<file path="src/rtl/fpu_pkg.sv">
// Shared fpu types: command encoding, requester FSM states and
// IEEE field sizes derived from the operand width.
package fpu_pkg;

    typedef enum logic [3:0] {
        ADD = 4'h0,
        SUB = 4'h1,
        MUL = 4'h2,
        DIV = 4'h3
    } fpu_cmd_t;

    typedef enum logic [2:0] {
        IDLE,
        ISSUE,
        WAIT_RES,
        ACK,
        DRAIN
    } req_state_t;

    localparam int CMD_W = 4;
    localparam int SEQ_W = 8;

    function automatic int exp_size(input int bitness);
        if (bitness == 64) return 11;
        if (bitness == 16) return 5;
        return 8;
    endfunction

    function automatic int mant_size(input int bitness);
        return bitness - exp_size(bitness) - 1;
    endfunction

endpackage

</file>
<file path="src/rtl/fpu_job_fifo.sv">
// Synchronous job FIFO; wrap bit in the pointers separates full from empty.
// A pop frees a slot for a push in the same cycle even when full.
module fpu_job_fifo #(
    parameter int WIDTH = 76,
    parameter int DEPTH = 4
) (
    input  logic             clock,
    input  logic             reset,
    input  logic             push,
    input  logic [WIDTH-1:0] wdata,
    input  logic             pop,
    output logic [WIDTH-1:0] rdata,
    output logic             full,
    output logic             empty
);

    localparam int AW = $clog2(DEPTH);

    logic [AW:0]      wr_ptr;
    logic [AW:0]      rd_ptr;
    logic [WIDTH-1:0] mem [DEPTH];
    logic             do_push;
    logic             do_pop;

    assign empty   = (wr_ptr == rd_ptr);
    assign full    = (wr_ptr[AW] != rd_ptr[AW]) &&
                     (wr_ptr[AW-1:0] == rd_ptr[AW-1:0]);
    assign do_pop  = pop && !empty;
    assign do_push = push && (!full || do_pop);
    assign rdata   = mem[rd_ptr[AW-1:0]];

    always_ff @(posedge clock) begin
        if (reset) begin
            wr_ptr <= '0;
            rd_ptr <= '0;
        end else begin
            if (do_push) wr_ptr <= wr_ptr + 1'b1;
            if (do_pop)  rd_ptr <= rd_ptr + 1'b1;
        end
    end

    always_ff @(posedge clock) begin
        if (do_push) mem[wr_ptr[AW-1:0]] <= wdata;
    end

endmodule

</file>
<file path="src/rtl/fpu_requester.sv">
// Buffers fpu jobs and issues them one at a time, returning each
// result (or a watchdog timeout) in order through a registered slot.
module fpu_requester
    import fpu_pkg::*;
#(
    parameter int bitness = 32,
    parameter int DEPTH   = 4,
    parameter int TIMEOUT = 64
) (
    input  logic               clock,
    input  logic               reset,
    input  logic               job_valid,
    output logic               job_ready,
    input  logic [bitness-1:0] job_a,
    input  logic [bitness-1:0] job_b,
    input  fpu_cmd_t           job_cmd,
    output logic               fpu_input_rdy,
    input  logic               fpu_input_ack,
    input  logic               fpu_output_rdy,
    output logic               fpu_output_ack,
    output logic [bitness-1:0] fpu_data_a,
    output logic [bitness-1:0] fpu_data_b,
    output fpu_cmd_t           fpu_command,
    input  logic [bitness-1:0] fpu_result,
    output logic               res_valid,
    input  logic               res_ready,
    output logic [bitness-1:0] res_data,
    output logic [SEQ_W-1:0]   res_seq,
    output logic               res_timeout,
    output logic               err_sticky
);

    localparam int JW   = 2*bitness + CMD_W + SEQ_W;
    localparam int WD_W = $clog2(TIMEOUT) + 1;

    req_state_t         state;
    req_state_t         state_n;
    logic               push;
    logic               pop;
    logic               full;
    logic               empty;
    logic [JW-1:0]      wdata;
    logic [JW-1:0]      rdata;
    logic [SEQ_W-1:0]   push_seq;
    logic [SEQ_W-1:0]   cur_seq;
    logic [WD_W-1:0]    wd_cnt;
    logic               drained;
    logic               accept;
    logic               load_res;
    logic               load_to;
    logic               ack_set;
    logic [bitness-1:0] head_a;
    logic [bitness-1:0] head_b;
    fpu_cmd_t           head_cmd;
    logic [SEQ_W-1:0]   head_seq;

    assign job_ready = !full;
    assign push      = job_valid && job_ready;
    assign wdata     = {job_a, job_b, job_cmd, push_seq};

    assign head_a   = rdata[JW-1 -: bitness];
    assign head_b   = rdata[JW-1-bitness -: bitness];
    assign head_cmd = fpu_cmd_t'(rdata[SEQ_W +: CMD_W]);
    assign head_seq = rdata[SEQ_W-1:0];

    fpu_job_fifo #(
        .WIDTH (JW),
        .DEPTH (DEPTH)
    ) u_fifo (
        .clock (clock),
        .reset (reset),
        .push  (push),
        .wdata (wdata),
        .pop   (pop),
        .rdata (rdata),
        .full  (full),
        .empty (empty)
    );

    always_ff @(posedge clock) begin
        if (reset) state <= IDLE;
        else       state <= state_n;
    end

    // Issue is withheld while the slot is occupied, so a result never overwrites one.
    always_comb begin
        state_n  = state;
        pop      = 1'b0;
        accept   = 1'b0;
        load_res = 1'b0;
        load_to  = 1'b0;
        ack_set  = 1'b0;
        unique case (state)
            IDLE: begin
                if (!empty && !res_valid) begin
                    pop     = 1'b1;
                    state_n = ISSUE;
                end
            end
            ISSUE: begin
                if (fpu_input_ack) begin
                    accept  = 1'b1;
                    state_n = WAIT_RES;
                end
            end
            WAIT_RES: begin
                if (fpu_output_rdy) begin
                    load_res = 1'b1;
                    ack_set  = 1'b1;
                    state_n  = ACK;
                end else if (wd_cnt == WD_W'(TIMEOUT - 1)) begin
                    load_to = 1'b1;
                    state_n = DRAIN;
                end
            end
            ACK: begin
                if (!fpu_output_rdy) state_n = IDLE;
            end
            DRAIN: begin
                if (!drained && fpu_output_rdy) ack_set = 1'b1;
                else if (drained && !fpu_output_rdy) state_n = IDLE;
            end
            default: state_n = IDLE;
        endcase
    end

    always_ff @(posedge clock) begin
        if (reset) begin
            push_seq       <= '0;
            cur_seq        <= '0;
            wd_cnt         <= '0;
            drained        <= 1'b0;
            fpu_input_rdy  <= 1'b0;
            fpu_output_ack <= 1'b0;
            fpu_data_a     <= '0;
            fpu_data_b     <= '0;
            fpu_command    <= ADD;
            res_valid      <= 1'b0;
            res_data       <= '0;
            res_seq        <= '0;
            res_timeout    <= 1'b0;
            err_sticky     <= 1'b0;
        end else begin
            fpu_output_ack <= ack_set;
            if (push) push_seq <= push_seq + 1'b1;
            if (pop) begin
                fpu_data_a    <= head_a;
                fpu_data_b    <= head_b;
                fpu_command   <= head_cmd;
                cur_seq       <= head_seq;
                fpu_input_rdy <= 1'b1;
            end
            if (accept) begin
                fpu_input_rdy <= 1'b0;
                wd_cnt        <= '0;
            end else if (state == WAIT_RES) begin
                wd_cnt <= wd_cnt + 1'b1;
            end
            // Late response after a timeout is acked once and thrown away.
            if (load_to) drained <= 1'b0;
            else if (ack_set && state == DRAIN) drained <= 1'b1;
            if (res_valid && res_ready) res_valid <= 1'b0;
            if (load_res || load_to) begin
                res_valid   <= 1'b1;
                res_data    <= load_res ? fpu_result : '0;
                res_seq     <= cur_seq;
                res_timeout <= load_to;
            end
            if (load_to) err_sticky <= 1'b1;
        end
    end

endmodule
</file>
<file path="config.mk">
export PLATFORM = ihp-sg13g2
export DESIGN_NAME = fpu_requester
export DESIGN_NICKNAME = d
export VERILOG_FILES = /design/src/rtl/fpu_pkg.sv /design/src/rtl/fpu_job_fifo.sv /design/src/rtl/fpu_requester.sv
export SDC_FILE = /design/constraint.sdc
export NUM_CORES = 1
export LEC_CHECK = 0
export ABC_AREA = 1
export BUFFER_PORTS_ARGS = -buffer_cell sg13g2_buf_2
export CELL_PAD_IN_SITES_DETAIL_PLACEMENT = 0
export CELL_PAD_IN_SITES_GLOBAL_PLACEMENT = 1
export CORE_ASPECT_RATIO = 0.8
export CORE_MARGIN = 22
export CORE_UTILIZATION = 47
export CTS_CLUSTER_SIZE = 4
export DETAILED_ROUTE_END_ITERATION = 8
export GPL_TIMING_DRIVEN = 0
export PLACE_DENSITY_LB_ADDON = 0.1
export RECOVER_POWER = 25
export SLEW_MARGIN = 30
export SYNTH_ARGS = -nofsm -noshare
export SYNTH_HDL_FRONTEND = slang
export SYNTH_SLANG_ARGS = --single-unit
</file>
<file path="constraint.sdc">
create_clock -name clock -period 1.4 [get_ports clock]
set_input_delay 0.28 -clock clock [delete_from_list [all_inputs] [get_ports clock]]
set_output_delay 0.28 -clock clock [all_outputs]
set_load 0.005 [all_outputs]
</file>
## Word-level counts from Yosys, hierarchy flattened

Memory sizes are Yosys's and may differ from the RTL's. A register that Yosys moved wholly into a read port is not among the register bits.
Cells that the tools add are included.

| storage, ports and cells | value |
|---|---|
| register bits after elaboration | 70 |
| RAM bits | 304 |
| input port bits | 106 |
| output and inout port bits | 114 |
| logic and storage cells | 77 |
| memories kept | 1 |

Memories:

| memory | depth | width | read ports | clocked after Yosys merged registers in | write ports | line | RTL |
|---|---|---|---|---|---|---|---|
| u_fifo.mem | 4 | 76 | 1 | 1 | 1 | fpu_job_fifo.sv:21 | `logic [WIDTH-1:0] mem [DEPTH];` |

| cells by class | value |
|---|---|
| $add $sub $neg | 4 |
| eq/ne operators | 14 |
| muxes and demuxes | 24 |
| reductions and logical operators | 21 |

Operators by type and width:

| kind | count |
|---|---|
| $mux W32 | 1 |
| $mux W3 | 7 |
| $pmux W3 S5 | 1 |
| $mux W1 | 14 |
| $ne A2 B2 Y1 const B | 5 |
| $logic_and A1 B1 Y1 | 9 |
| $add A8 B1 Y8 const B | 1 |
| $add A7 B1 Y7 const B | 1 |
| $eq A7 B6 Y1 const B | 1 |
| $add A3 B1 Y3 const B | 2 |
| $eq A3 B2 Y1 const B | 2 |
| $reduce_and A6 Y1 | 1 |
| $logic_not A1 Y1 | 5 |
| $reduce_or A2 Y1 | 2 |
| $eq A3 B1 Y1 const B | 1 |
| $eq A3 B3 Y1 | 1 |
| $eq A3 B3 Y1 const B | 1 |
| $logic_not A3 Y1 | 1 |
| $ne A3 B3 Y1 const B | 1 |
| $eq A2 B2 Y1 | 1 |
| $logic_or A1 B1 Y1 | 2 |
| $pmux W1 S2 | 1 |
| $reduce_bool A2 Y1 | 1 |
| $ne A1 B1 Y1 | 1 |

## Depth between registers and ports, before layout

Gate-level depths: netlist of run 1.

| logic depth | value |
|---|---|
| depth in word-level cells | 10 |
| depth in mapped cells | 12 |

## Hierarchy

Synthesis of run 1 repeated with hierarchy kept, for this count alone.

| second synthesis, totals | value |
|---|---|
| cells, all modules | 2476 |
| area, all modules | 39571.0 um^2 |

Modules (own cells, without submodules):

| module | times used | cells each | area an instance (um^2) |
|---|---|---|---|
| fpu_job_fifo | 1 | 1832 | 28593.9 |
| fpu_requester | 1 | 644 | 10977.1 |

## Least setup slack after synthesis of run 1

Ideal clock, no wire load.

| timing path | value |
|---|---|
| path type | reg2reg |
| start | reg u_fifo.rd_ptr[0] |
| end | mem u_fifo.mem[1][5] |
| library setup time | 0.127 ns |
| arrival time | 1.010 ns |
| data required time | 1.273 ns |
| slack | 0.263 ns |
| cell stages (with the launch flop) | 12 |
| buffers on the path | 5 |
| period minus slack after synthesis | 1.137 ns |
| cells stage by stage | dfrbpq_1 buf_8 xnor2_1 nand3b_1 nand2_2 buf_8 nor2_2 nand2_2 buf_8 buf_16 buf_16 o21ai_1 |

| between the ends | value |
|---|---|
| elaborated cells on any way between the ends | 14 |
| those cells by class | 2 x eq/ne; 4 x mux; 8 x reduce/logical |

RTL lines:

| element | line | RTL |
|---|---|---|
| start, declared | fpu_job_fifo.sv:20 | `logic [AW:0] rd_ptr;` |
| start signal, assigned | fpu_job_fifo.sv:38 | `if (do_pop) rd_ptr <= rd_ptr + 1'b1;` |
| $eq A2 B2 Y1 * | fpu_job_fifo.sv:27 | `(wr_ptr[AW-1:0] == rd_ptr[AW-1:0]);` |
| $logic_and A1 B1 Y1 * | fpu_job_fifo.sv:26 | `assign full = (wr_ptr[AW] != rd_ptr[AW]) &&` |
| $logic_not A1 Y1 * | fpu_requester.sv:57 | `assign job_ready = !full;` |
| via job_ready | fpu_requester.sv:13 | `output logic job_ready,` |
| $logic_and A1 B1 Y1 / $logic_or A1 B1 Y1 (equally long branches) | fpu_requester.sv:58, fpu_job_fifo.sv:29 |  |
| $logic_and A1 B1 Y1 * | fpu_job_fifo.sv:29 | `assign do_push = push && (!full \|\| do_pop);` |
| $mux W1 * | fpu_job_fifo.sv:43 | `if (do_push) mem[wr_ptr[AW-1:0]] <= wdata;` |
| $mux W1 (not written as such) * | fpu_job_fifo.sv:43 |  |
| end, declared | fpu_job_fifo.sv:21 |  |

Mark *: on every way through the listed nets, which the timed path passes. The rest lies on a longest branch.

## Worst setup path in the final report of run 1

| timing path | value |
|---|---|
| start | reg u_fifo.rd_ptr[2] |
| end | mem u_fifo.mem[1][15] |

| between the ends | value |
|---|---|
| cells in the longest elaborated chain, start to end | 10 |
| elaborated cells on any way between the ends | 14 |
| those cells by class | 2 x eq/ne; 4 x mux; 8 x reduce/logical |

RTL lines:

| element | line | RTL |
|---|---|---|
| $eq A3 B3 Y1 | fpu_job_fifo.sv:25 | `assign empty = (wr_ptr == rd_ptr);` |
| $logic_not A1 Y1 | fpu_job_fifo.sv:28, fpu_requester.sv:95 |  |
| $logic_and A1 B1 Y1 | fpu_requester.sv:95 | `if (!empty && !res_valid) begin` |
| $mux W1 | fpu_requester.sv:95 |  |
| $mux W1 | fpu_requester.sv:93 | `unique case (state)` |
| $logic_and A1 B1 Y1 | fpu_job_fifo.sv:28 | `assign do_pop = pop && !empty;` |
| $logic_or A1 B1 Y1 | fpu_job_fifo.sv:29 |  |
| $logic_and A1 B1 Y1 * | fpu_job_fifo.sv:29 |  |
| $mux W1 * | fpu_job_fifo.sv:43 |  |
| $mux W1 (not written as such) * | fpu_job_fifo.sv:43 |  |

Every way passes the cells marked *; elsewhere a longest branch is shown, timed or not.

==> results.md, run 1 <==
- Kind of critical path: flip-flop to flip-flop
- CP arrival: approximately 1.9 ns
- R2R depth: 14
- CP Cell Sequence: xnor2_1, nand3b_1, buf_4, nand2_2, buf_8, nor2_2, nand2_2, buf_8, buf_2, buf_8, buf_8, buf_8, nand2_1, o21ai_1
- Grt Metal4 use: less than 1%
- Metal2 usage: 25.7%
- Cts hold-fix bufs: 0
- Post-Syn Instances: 2,020
- Tap cell count: 0
- Placement Setup Slack: -1.14 ns
- Synth area leader: dfrbpq_1
- Synth top area share: 60.6%
- DR iter-0 viols: 1,001
- Via density: 5.77
- CTS Root Cell: buf_16
- Crit-path slowest cell: dfrbpq_2
- Post-route ant nets: 0
- Worst Setup Slack, final: -0.273 ns
- N_diodes: 0
- Top Usage Layer GRT: Metal2
- Grt ovf: 0
- DR WL/cell: 31.4 µm
- RSZ-0062 raised after global routing: yes
- Worst slew pin tran: 0.335 ns
- CTS tree: built
- R2R Path Start: u_fifo.rd_ptr[2]
- Minimum clock period: 1.67 ns
- Setup crit start: u_fifo.rd_ptr[2]
- Final Cycle Share: 120%
- First-pass GRT wire length: 133 mm
- CP max stage delay: 0.19 ns
- Clk sinks: 450
- Synthesized area: 0.0364 mm²
- Ys Warns: 1
- Slew headroom: just under 90%
- Chip width: 355 µm
- Layout fillers: 2,946
- CTS Buf Count: ~160
- CTS Buffer Depth: 4
- Metal4 Routed Length: 2.98 mm
- Reg2Reg Setup Slack: -0.27 ns
- Worst EP required: 1.64 ns
- Max-slew violation count: 0
- Worst Path Max Fanout: 8
- Fin area: ~0.057 mm²
- Die ar.: 0.104 mm²
- Maximum VDD drop: 17,300 µV
- Maximum number of pins on one net before global-route repair: 17
- DP Area: 0.0427 mm²
- Total length of routed wires: around 98 mm
- Top cells by count, synth: dfrbpq_1, o21ai_1, nand2_1
- Largest cells by area after synthesis: dfrbpq_1, o21ai_1, a21oi_1
- Initial core utilization: 47.7%
- Metal3 wire len: 43.1 mm
- IO Pins: 220
- H-tree levels: 5
- GRT Overall Usage: 11.1%
- Setup violations, final: slightly above 400
- Most frequent CP cell: buf_8
- Port-buffer cells: roughly 220
- Synth Area per Inst: ~18 µm²
- Pwr Density: 1040 mW/mm²
- P_leak: between 1.5 and 2 µW
- #FFs+latches synth: 450
- Synth unique cells: 28
- Die H: 293 µm
- Row cnt: between 60 and 70
- Number of global-route vias before repair: 18,003
- Hold WS: 0.0818 ns
- Final Hold Fails: 0
- Nets@finish: 3,195
- Core area: between 0.07 and 0.08 mm²
- Startpoint types: flip-flop
- First-pass DRT Iterations: 5
- Remaining DRCs: 0
- Worst reg2reg endpoint: u_fifo.mem[1][15]
- Clock Latency Late Sink: 0.38 ns
- DR vias: 17,895
- Failing checks: fanout limit, setup timing
- Share of layout cells above drive strength 1: approximately 26%
- Fmax: 598 MHz
- Antenna violations before repair: 0
- Worst Setup End Kind: flip-flop
- Register area share after synthesis: 60.6%
- Worst setup path endpoint: u_fifo.mem[1][15]
- Max-fanout violation count: 1
- Area delta synth->final: 57.9%
- Metal2 WL: 51.4 mm
- Skew final: about 0.007 ns
- Most frequent cell after synthesis: dfrbpq_1
- Final TNS setup: -46.31 ns
- Metal3 Use GR: 19.1%
- Status: finished with violations
- Post-DP HPWL: approximately 66 mm
- Reg clk slew, reported paths: 0.02 ns
- GP Congestion: 0.529
- Top_reg_cell synth: dfrbpq_1
- Max-Cap Viols: 0
- Worst Hold Class: primary input to flip-flop
worst min path at each step:
stage / cells after the start / end / from / slack, ns
floorplan: 2 / u_fifo.mem[1][10] / u_fifo.mem[1][10] / 0.27
global placement: 2 / u_fifo.mem[1][63] / u_fifo.mem[1][63] / 0.28
detailed placement: 2 / u_fifo.mem[1][71] / u_fifo.mem[1][71] / 0.28
CTS: 3 / res_data[19] / fpu_result[19] / 0.03
global route: 3 / res_data[19] / fpu_result[19] / 0.01
finish: 3 / res_data[19] / fpu_result[19] / 0.08
state kept, by name, summed over array words and instances (netlist names):
register and flops:
res_data 32, u_fifo.rd_ptr 3, cur_seq 8, fpu_output_ack 1, wd_cnt 7, err_sticky 1
push_seq 8, res_seq 8, fpu_data_a 32, state 3, fpu_data_b 32, res_timeout 1
fpu_input_rdy 1, res_valid 1, drained 1, fpu_command 4, u_fifo.wr_ptr 3, u_fifo.mem 304
placed cells by master (no fill, tap or decap):
cell type	n
xnor2_1	3
tiehi	450
nor2_1	59
nand2_1	288
and2_1	1
nor2_2	52
nor2b_2	2
a221oi_1	76
nand4_1	2
buf_16	314
inv_2	3
and3_1	1
nand3_1	8
nor3_2	3
nand2_2	30
buf_2	215
dfrbpq_1	444
inv_1	180
inv_8	1
nand3b_1	2
buf_8	78
nand2b_1	3
nor2b_1	5
buf_4	31
nor3_1	20
dfrbpq_2	6
o21ai_1	391
buf_1	150
inv_4	2
a21oi_1	217
a21oi_2	66
timing repair:
action,in CTS,in global routing
pin swaps,12,57
resized for setup,237,460
endpoints found under the setup margin,418,421
setup buffers,10,97
through the flow:
step           cells  total power, µW  utilization, %
2_1_floorplan   2469            27500               -
3_3_place_gp    2687            30300            54.5
3_5_place_dp    2832            31000            55.9
4_1_cts         3019            56200            68.4
5_1_grt         3103            61800            75.3
6_report        3103            60000            75.3
cell type report:
class | instances | area, µm² | share of cell area [%]
tie | 450 | 3270 | 5.69
clock buffer | 177 | 8030 | 14.0
sequential | 450 | 22100 | 38.4
inverter | 185 | 1030 | 1.80
buffer | 141 | 3380 | 5.89
multi-input combinational | 1229 | 11500 | 20.0
clock inverter | 1 | 7.26 | 0.0126
timing repair buffer | 470 | 8160 | 14.2
power by group:
part           total, µW  internal, µW  switching [µW]
registers          23200         21900            1260
logic              12400          6420            6000
clock network      24400         18300            6130
routing by layer:
layer | up-vias | share of wire [%]
Metal2 | 8467 | 53
Metal4 | 16 | 3.1
Metal1 | 8928 | -
Metal3 | 484 | 44
Metal5 | - | 0.13
critical path, delay by kind of cell, from the launching register on:
family	cells	cell delay, ns
compound gates	1	0.08
simple gates	5	0.47
xor+xnor	1	0.12
flops	1	0.19
buf+inv	7	0.67
logic make-up (layout without fill, tap and decap cells):
| logic type | count (synthesis) | count (layout) | share of synthesized area [%] |
|---|---|---|---|
| xor gates and xnor gates | 3 | 3 | 0.120 |
| AOI/OAI and AO/OA | 750 | 750 | 19.8 |
| buffers and inverters | 340 | 974 | 9.35 |
| DFF | 450 | 450 | 60.6 |
| and+or+nand+nor | 476 | 476 | 10.1 |
| other | 1 | 450 | 0.0200 |
No activity file was read; power rests on OpenSTA's default activity.
==> run 2, diff against run 1 <==
--- a/config.mk
+++ b/config.mk
@@ -20,4 +20,5 @@
 export SLEW_MARGIN = 30
 export SYNTH_ARGS = -nofsm -noshare
 export SYNTH_HDL_FRONTEND = slang
+export SYNTH_HIERARCHICAL = 1
 export SYNTH_SLANG_ARGS = --single-unit
==> run 2 against run 1 <==
The run still ends with fanout limit, setup timing unresolved; total power up 9.4%; highest routed layer unchanged; final cell count up 17%; via count up 21%; worst hold slack worse by 0.015 ns; utilization down 1.6 points; synthesized cell count up 23%; routed wire length up 18%; combinational power up 26%; final area up 6.8%; fmax down 26%; critical endpoint is now u_fifo/mem[0][2]; first-iteration DRC count up 49%.
==> results.md, run 2 <==
- Top cells by count, synth: nand2_1, dfrbpq_1, a21oi_1
- Total length of routed wires: 115 mm
- Worst slew pin tran: between 0.3 and 0.4 ns
- Nets@finish: 3,739
- Die ar.: 0.112 mm²
- Post-route insts no fill: 3,646
- DR vias: 21,606
- Worst Setup End Kind: flip-flop
- Initial core utilization: 47.5%
- DP Area: 0.0472 mm²
- Fin area: 0.0613 mm²
- DR WL/cell: between 30 and 40 µm
- Int Power: 49,400 µW
- Post-DP HPWL: 80.5 mm
- Post-Syn Instances: 2,476
- Total power: roughly 66,000 µW
- R2R Path Start: u_fifo/wr_ptr[1]
- Switching power: 16,200 µW
- H-tree levels: 5
- Area share of xor/xnor cells in the synthesized design: 0.183%
- Max-slew violation count: 0
- Most frequent CP cell: buf_16
- Synth Area per Inst: 16.0 µm²
- CTS Buf Count: 162
- IO Pins: 220
- CP max stage delay: 0.20 ns
- Worst Path Max Fanout: 8
- Flop pwr share: 39.0%
- Synth area leader: dfrbpq_1
- Synthesized area: between 0.03 and 0.04 mm²
- Worst Setup Slack, final: -0.875 ns
- Final core occ: between 70% and 80%
- Simple-gate share of the synthesized area: roughly 23%
- Chip width: 368 µm
- Clock Power Share: 37.2%
- Synth unique cells: 29
- Port-buffer cells: 219
- Hold depth: 2
- Commonest cells after routing, fill and taps aside: tiehi, nand2_1, dfrbpq_1
- Max-Cap Viols: 0
- First-pass GRT wire length: 166 mm
- Reg clk slew, reported paths: 0.02 ns
- Layout fillers: 3,426
- Metal4 Routed Length: just under 7 mm
- Commonest non-fill, non-tap cell in the layout: tiehi
- CP arrival: approximately 2.5 ns
- Sw Ratio: 24.7%
- Most frequent cell after synthesis: nand2_1
- Metal3 Use GR: 20.6%
- Crit-path slowest cell: dfrbpq_2
- CTS Root Cell: buf_16
- #FFs+latches synth: 452
- Clock Latency Late Sink: 0.38 ns
- First-pass DRT Iterations: 5
- Kind of critical path: flip-flop to flip-flop
- Hold endpoint: u_fifo/rd_ptr[2]
- Maximum VDD drop: 24,500 µV
- Post-route ant nets: 0
- Register area share after synthesis: 56.0%
- Post-synthesis compound-gate area fraction: 12.3%
- Minimum clock period: 2.27 ns
- Top Usage Layer GRT: Metal2
- Worst EP required: 1.66 ns
- Share of layout cells above drive strength 1: between 20 and 30%
- R2R depth: 25
- Mux cell area share after synthesis: 0%
- GP Congestion: 0.516
- Worst reg2reg endpoint: u_fifo/mem[0][2]
- RSZ-0062 raised after global routing: yes
- DR iter-0 viols: about 1,500
- Metal2 usage: between 30% and 40%
- CTS Buffer Depth: 4
- Failing checks: fanout limit, setup timing
- Max-fanout violation count: 1
- Combinational Power Share: 23.8%
- Core area: 0.0833 mm²
- Fmax: 440 MHz
- Grt ovf: 0
- Top_reg_cell synth: dfrbpq_1
- Final Hold Fails: 0
- Min-delay src: reset
- Metal2 WL: 58.1 mm
- Row cnt: 68
- Synth top area share: 56.0%
- Pwr Density: roughly 1100 mW/mm²
- N_diodes: 0
- Slew headroom: slightly below 90%
- Final Cycle Share: 162%
- Largest family of logic cells by synthesized area: simple AND/OR/NAND/NOR gates
- Number of global-route vias before repair: 21,534
- Antenna violations before repair: 0
- Grt Metal4 use: 0.842%
- Clk sinks: 452
- Setup crit start: u_fifo/wr_ptr[1]
- Startpoint types: flip-flop
- Final TNS setup: -268.56 ns
- Status: finished with violations
- Worst Hold Class: primary input to flip-flop
- Remaining DRCs: 0
- Ys Warns: 4
- Number of flip-flops in the largest register: 304
- Tap cell count: 0
- Largest cells by area after synthesis: dfrbpq_1, nand2_1, a21oi_1
- Maximum number of pins on one net before global-route repair: 17
- P_leak: roughly 2 µW
- Die H: 304 µm
- Skew final: 0.00570 ns
- Setup violations, final: 426
- Metal3 wire len: a little under 50 mm
- Via density: 5.93
- CTS tree: built
- Area delta synth->final: 55.0%
- GRT Overall Usage: 12.9%
- Reg2Reg Setup Slack: -0.87 ns
- Post-placement cell count: ~3,400
-- run 2: changes by cell type in the layout (fill, tap and decap cells not counted), sizes merged, moves of 80 or more --
cell	before	now
nand2	318	744
buf	788	915
nand4	2	229
o21ai	391	166
nor2	111	31
-- run 2: power groups by stage --
stage	clock, µW	sequential, µW	combinational [µW]
CTS	24400	25500	14800
detailed placement	0	25500	11800
floorplan	0	25100	7220
finish	24400	25600	15600
global route	25000	25900	16900
global placement	0	25400	10700
-- run 2: worst max path at each step --
stage                   endpoint  cells past startpoint
3_5_place_dp   u_fifo/mem[1][57]                     26
3_3_place_gp   u_fifo/mem[1][68]                     11
5_1_grt        u_fifo/mem[0][42]                     25
6_report        u_fifo/mem[0][2]                     25
2_1_floorplan  u_fifo/mem[1][35]                     21
4_1_cts                 state[1]                     30
-- run 2: logic make-up (layout without fill, tap and decap cells) --
kind of cell,count (synthesis),count (layout)
AND/OR/NAND/NOR,1090,1090
buffers and inverters,405,1125
other,2,452
flip-flops,452,452
XOR/XNOR,5,5
AO/OA/AOI/OAI,522,522
-- run 2: final cells by class --
class                           instances  area, µm²  share of cell area [%]
Clock buffer                          177       8030                    13.1
Multi-Input combinational cell       1617      15000                    24.4
Sequential cell                       452      22200                    36.1
Inverter                              187       1070                    1.75
Buffer                                202       3240                    5.28
Timing Repair Buffer                  559       8610                    14.0
Tie cell                              452       3280                    5.35
-- run 2: worst max-delay path, delay by kind of cell, from the launching register on --
kind	cells	cell delay, ns
flip-flops	1	0.20
buffers and inverters	16	1.20
AND/OR/NAND/NOR	8	0.58
XOR/XNOR	1	0.17
-- run 2: layer usage --
layer / share of wire [%] / vias to the layer above
Metal1: - / 10598
Metal2: 51 / 10010
Metal3: 43 / 961
Metal4: 6.0 / 37
Metal5: 0.26 / -
-- run 2: through the flow --
step / setup WS, ns / hold WS, ns
final: -0.875 / 0.0672
after detailed placement: -2.39 / 0.277
after global routing: -0.974 / 0.0381
after global placement: -0.619 / 0.274
after floorplan: -0.230 / 0.265
after CTS: -0.729 / 0.00440
-- run 2: what timing repair did --
| item | in CTS | in global routing |
|---|---|---|
| gates resized for setup | 527 | 132 |
| endpoints found under the hold margin | 23 | 0 |
| setup buffers | 96 | 34 |
| hold buffers | 23 | 0 |
| pin swaps | 75 | 31 |
| endpoints found under the setup margin | 423 | 429 |
==> run 3, diff against run 2 <==
--- a/config.mk
+++ b/config.mk
@@ -10,7 +10,7 @@
 export CELL_PAD_IN_SITES_DETAIL_PLACEMENT = 0
 export CELL_PAD_IN_SITES_GLOBAL_PLACEMENT = 1
 export CORE_ASPECT_RATIO = 0.8
-export CORE_MARGIN = 22
+export CORE_MARGIN = 20
 export CORE_UTILIZATION = 47
 export CTS_CLUSTER_SIZE = 4
 export DETAILED_ROUTE_END_ITERATION = 8
==> run 3 against run 2 <==
The flow still finishes with violations (fanout limit, setup timing); final area down 1.2%; critical path type unchanged; sequential power about the same; highest routed layer unchanged; final cell count down 0.55%; critical path depth down 1; via count down 0.60%.
==> results.md, run 3 (same netlist as run 2, synthesis figures left out) <==
- Port-buffer cells: 219
- Area delta synth->final: 53.1%
- Final TNS setup: -248.33 ns
- N_diodes: 0
- DR vias: 21,476
- Clk sinks: between 400 and 500
- First-pass GRT wire length: around 160 mm
- Max-slew violation count: 0
- CTS tree: built
- Skew final: 0.00896 ns
- Status: finished with violations
- DP Area: between 0.04 and 0.05 mm²
- Final core occ: 73.8%
- Pwr Density: 1090 mW/mm²
- Nets@finish: roughly 3,700
- Clock Latency Late Sink: 0.39 ns
- GRT Overall Usage: 12.7%
- Initial core utilization: approximately half
- Via density: just under 6
- Fmax: 452 MHz
- Number of global-route vias before repair: 21,303
- Antenna violations before repair: 0
- Worst slew pin tran: 0.344 ns
- Maximum VDD drop: 29,300 µV
- Post-route ant nets: 0
- Placement Setup Slack: -2.45 ns
- Commonest non-fill, non-tap cell in the layout: nand2_1
- CTS Buffer Depth: 4
- Max-fanout violation count: 1
- Post-placement cell count: 3,349
- Cts hold-fix bufs: 0
- Startpoint types: flip-flop
- Final Cycle Share: 158%
- IO Pins: 220
- Fin area: roughly 0.061 mm²
- Number of flip-flops in the largest register: 304
- RSZ-0062 raised after global routing: yes
- Worst Setup End Kind: flip-flop
- Final Hold Fails: 0
- Die ar.: roughly 0.11 mm²
- Worst Hold Class: primary input to flip-flop
- Max-Cap Viols: 0
- H-tree levels: 5
- Post-route insts no fill: between 3,000 and 4,000
- Kind of critical path: flip-flop to flip-flop
- Worst EP required: 1.65 ns
- Worst Setup Slack, final: -0.813 ns
- Total length of routed wires: 112 mm
- CTS Root Cell: buf_16
- DR WL/cell: 30.9 µm
- Remaining DRCs: 0
- Die H: 300 µm
- Layout fillers: 3,446
- Worst Path Max Fanout: 8
- Setup violations, final: 425
- Chip width: ~360 µm
- Reg clk slew, reported paths: 0.02 ns
- Maximum number of pins on one net before global-route repair: 17
- Grt ovf: 0
- CTS Buf Count: 162
- Tap cell count: 0
- Post-DP HPWL: 80.1 mm
- DR iter-0 viols: between 1,000 and 1,500
- Slew headroom: 86.3%
- Core area: between 0.08 and 0.09 mm²
- Minimum clock period: 2.21 ns
- First-pass DRT Iterations: 5
- P_leak: between 1.5 and 2 µW
- Row cnt: 67
- Commonest cells after routing, fill and taps aside: nand2_1, tiehi, dfrbpq_1
- Failing checks: fanout limit, setup timing
- CP arrival: 2.47 ns
- GP Congestion: between 0.4 and 0.5
- Share of layout cells above drive strength 1: about a quarter
run 3: changes by cell type in the layout (fill, tap and decap cells not counted):
cell           previous run  this run
buf_1                   297       291
nand2_2                 295       282
nand2_1                 449       462
a21oi_2                   0         3
dlygate4sd3_1            23         0
a21oi_1                 280       277
buf_8                    77        92
buf_2                   234       238
buf_4                    17        25
buf_16                  290       272
dfrbpq_1                446       447
dfrbpq_2                  6         5
run 3: report_power, final:
group	total (µW)	internal (µW)	switching, µW
Sequential	25600	23800	1790
Clock	24500	18300	6190
Combinational	16000	7640	8400
Total	66100	49700	16400
run 3: what timing repair did:
action	4_1_cts	5_1_grt
resized for setup	361	292
pin swaps	41	38
setup buffers	67	47
endpoints found under the setup margin	400	428
run 3: per-stage QoR:
stage | hold WS (ns) | power (µW)
after global placement | 0.275 | 36000
after global routing | 0.0174 | 68300
after CTS | 0.0183 | 63700
final | 0.0801 | 66100
after detailed placement | 0.278 | 37300
after floorplan | 0.265 | 32300
run 3: cell type report:
type                    instances  area, µm²  share of cell area (%)
multi-input cells            1617      14900                    24.6
repair buffers                531       7660                    12.6
tie cells                     452       3280                    5.42
flip-flops and latches        452      22200                    36.6
plain buffers                 210       3460                    5.71
clock buffers                 177       8030                    13.3
inverters                     187       1070                    1.77
run 3: per-layer routing:
metal   up-vias  wire length, µm  share of wire [%]  track usage (%)
Metal5        -              204               0.18           0.0875
Metal4       18             6240                5.6            0.615
Metal3      894            49100                 44             20.9
Metal2     9999            56700                 51             30.4
Metal1    10565                -                  -                -
run 3: final timing paths:
kind	end	start	depth (start not counted)	slack, ns
min reg2reg	u_fifo/mem[0][39]	u_fifo/mem[0][39]	2	0.28
max	u_fifo/mem[1][22]	u_fifo/wr_ptr[1]	24	-0.81
min	res_data[7]	fpu_result[7]	3	0.08
max reg2reg	u_fifo/mem[1][22]	u_fifo/wr_ptr[1]	24	-0.81
run 3: critical path, cell delays in order, from the launching register on:
cell      delay [ns]
dfrbpq_2        0.20
xor2_1          0.18
nor2_2          0.10
nand2_2         0.07
inv_4           0.04
nor2_2          0.06
buf_2           0.09
nand2_2         0.10
buf_16          0.12
buf_16          0.07
buf_16          0.07
buf_16          0.07
inv_8           0.02
inv_4           0.02
nand3_1         0.07
buf_8           0.10
buf_16          0.07
nand3_1         0.07
buf_4           0.11
buf_2           0.08
buf_8           0.09
buf_16          0.08
buf_16          0.08
nand2_1         0.04
nand2_1         0.08
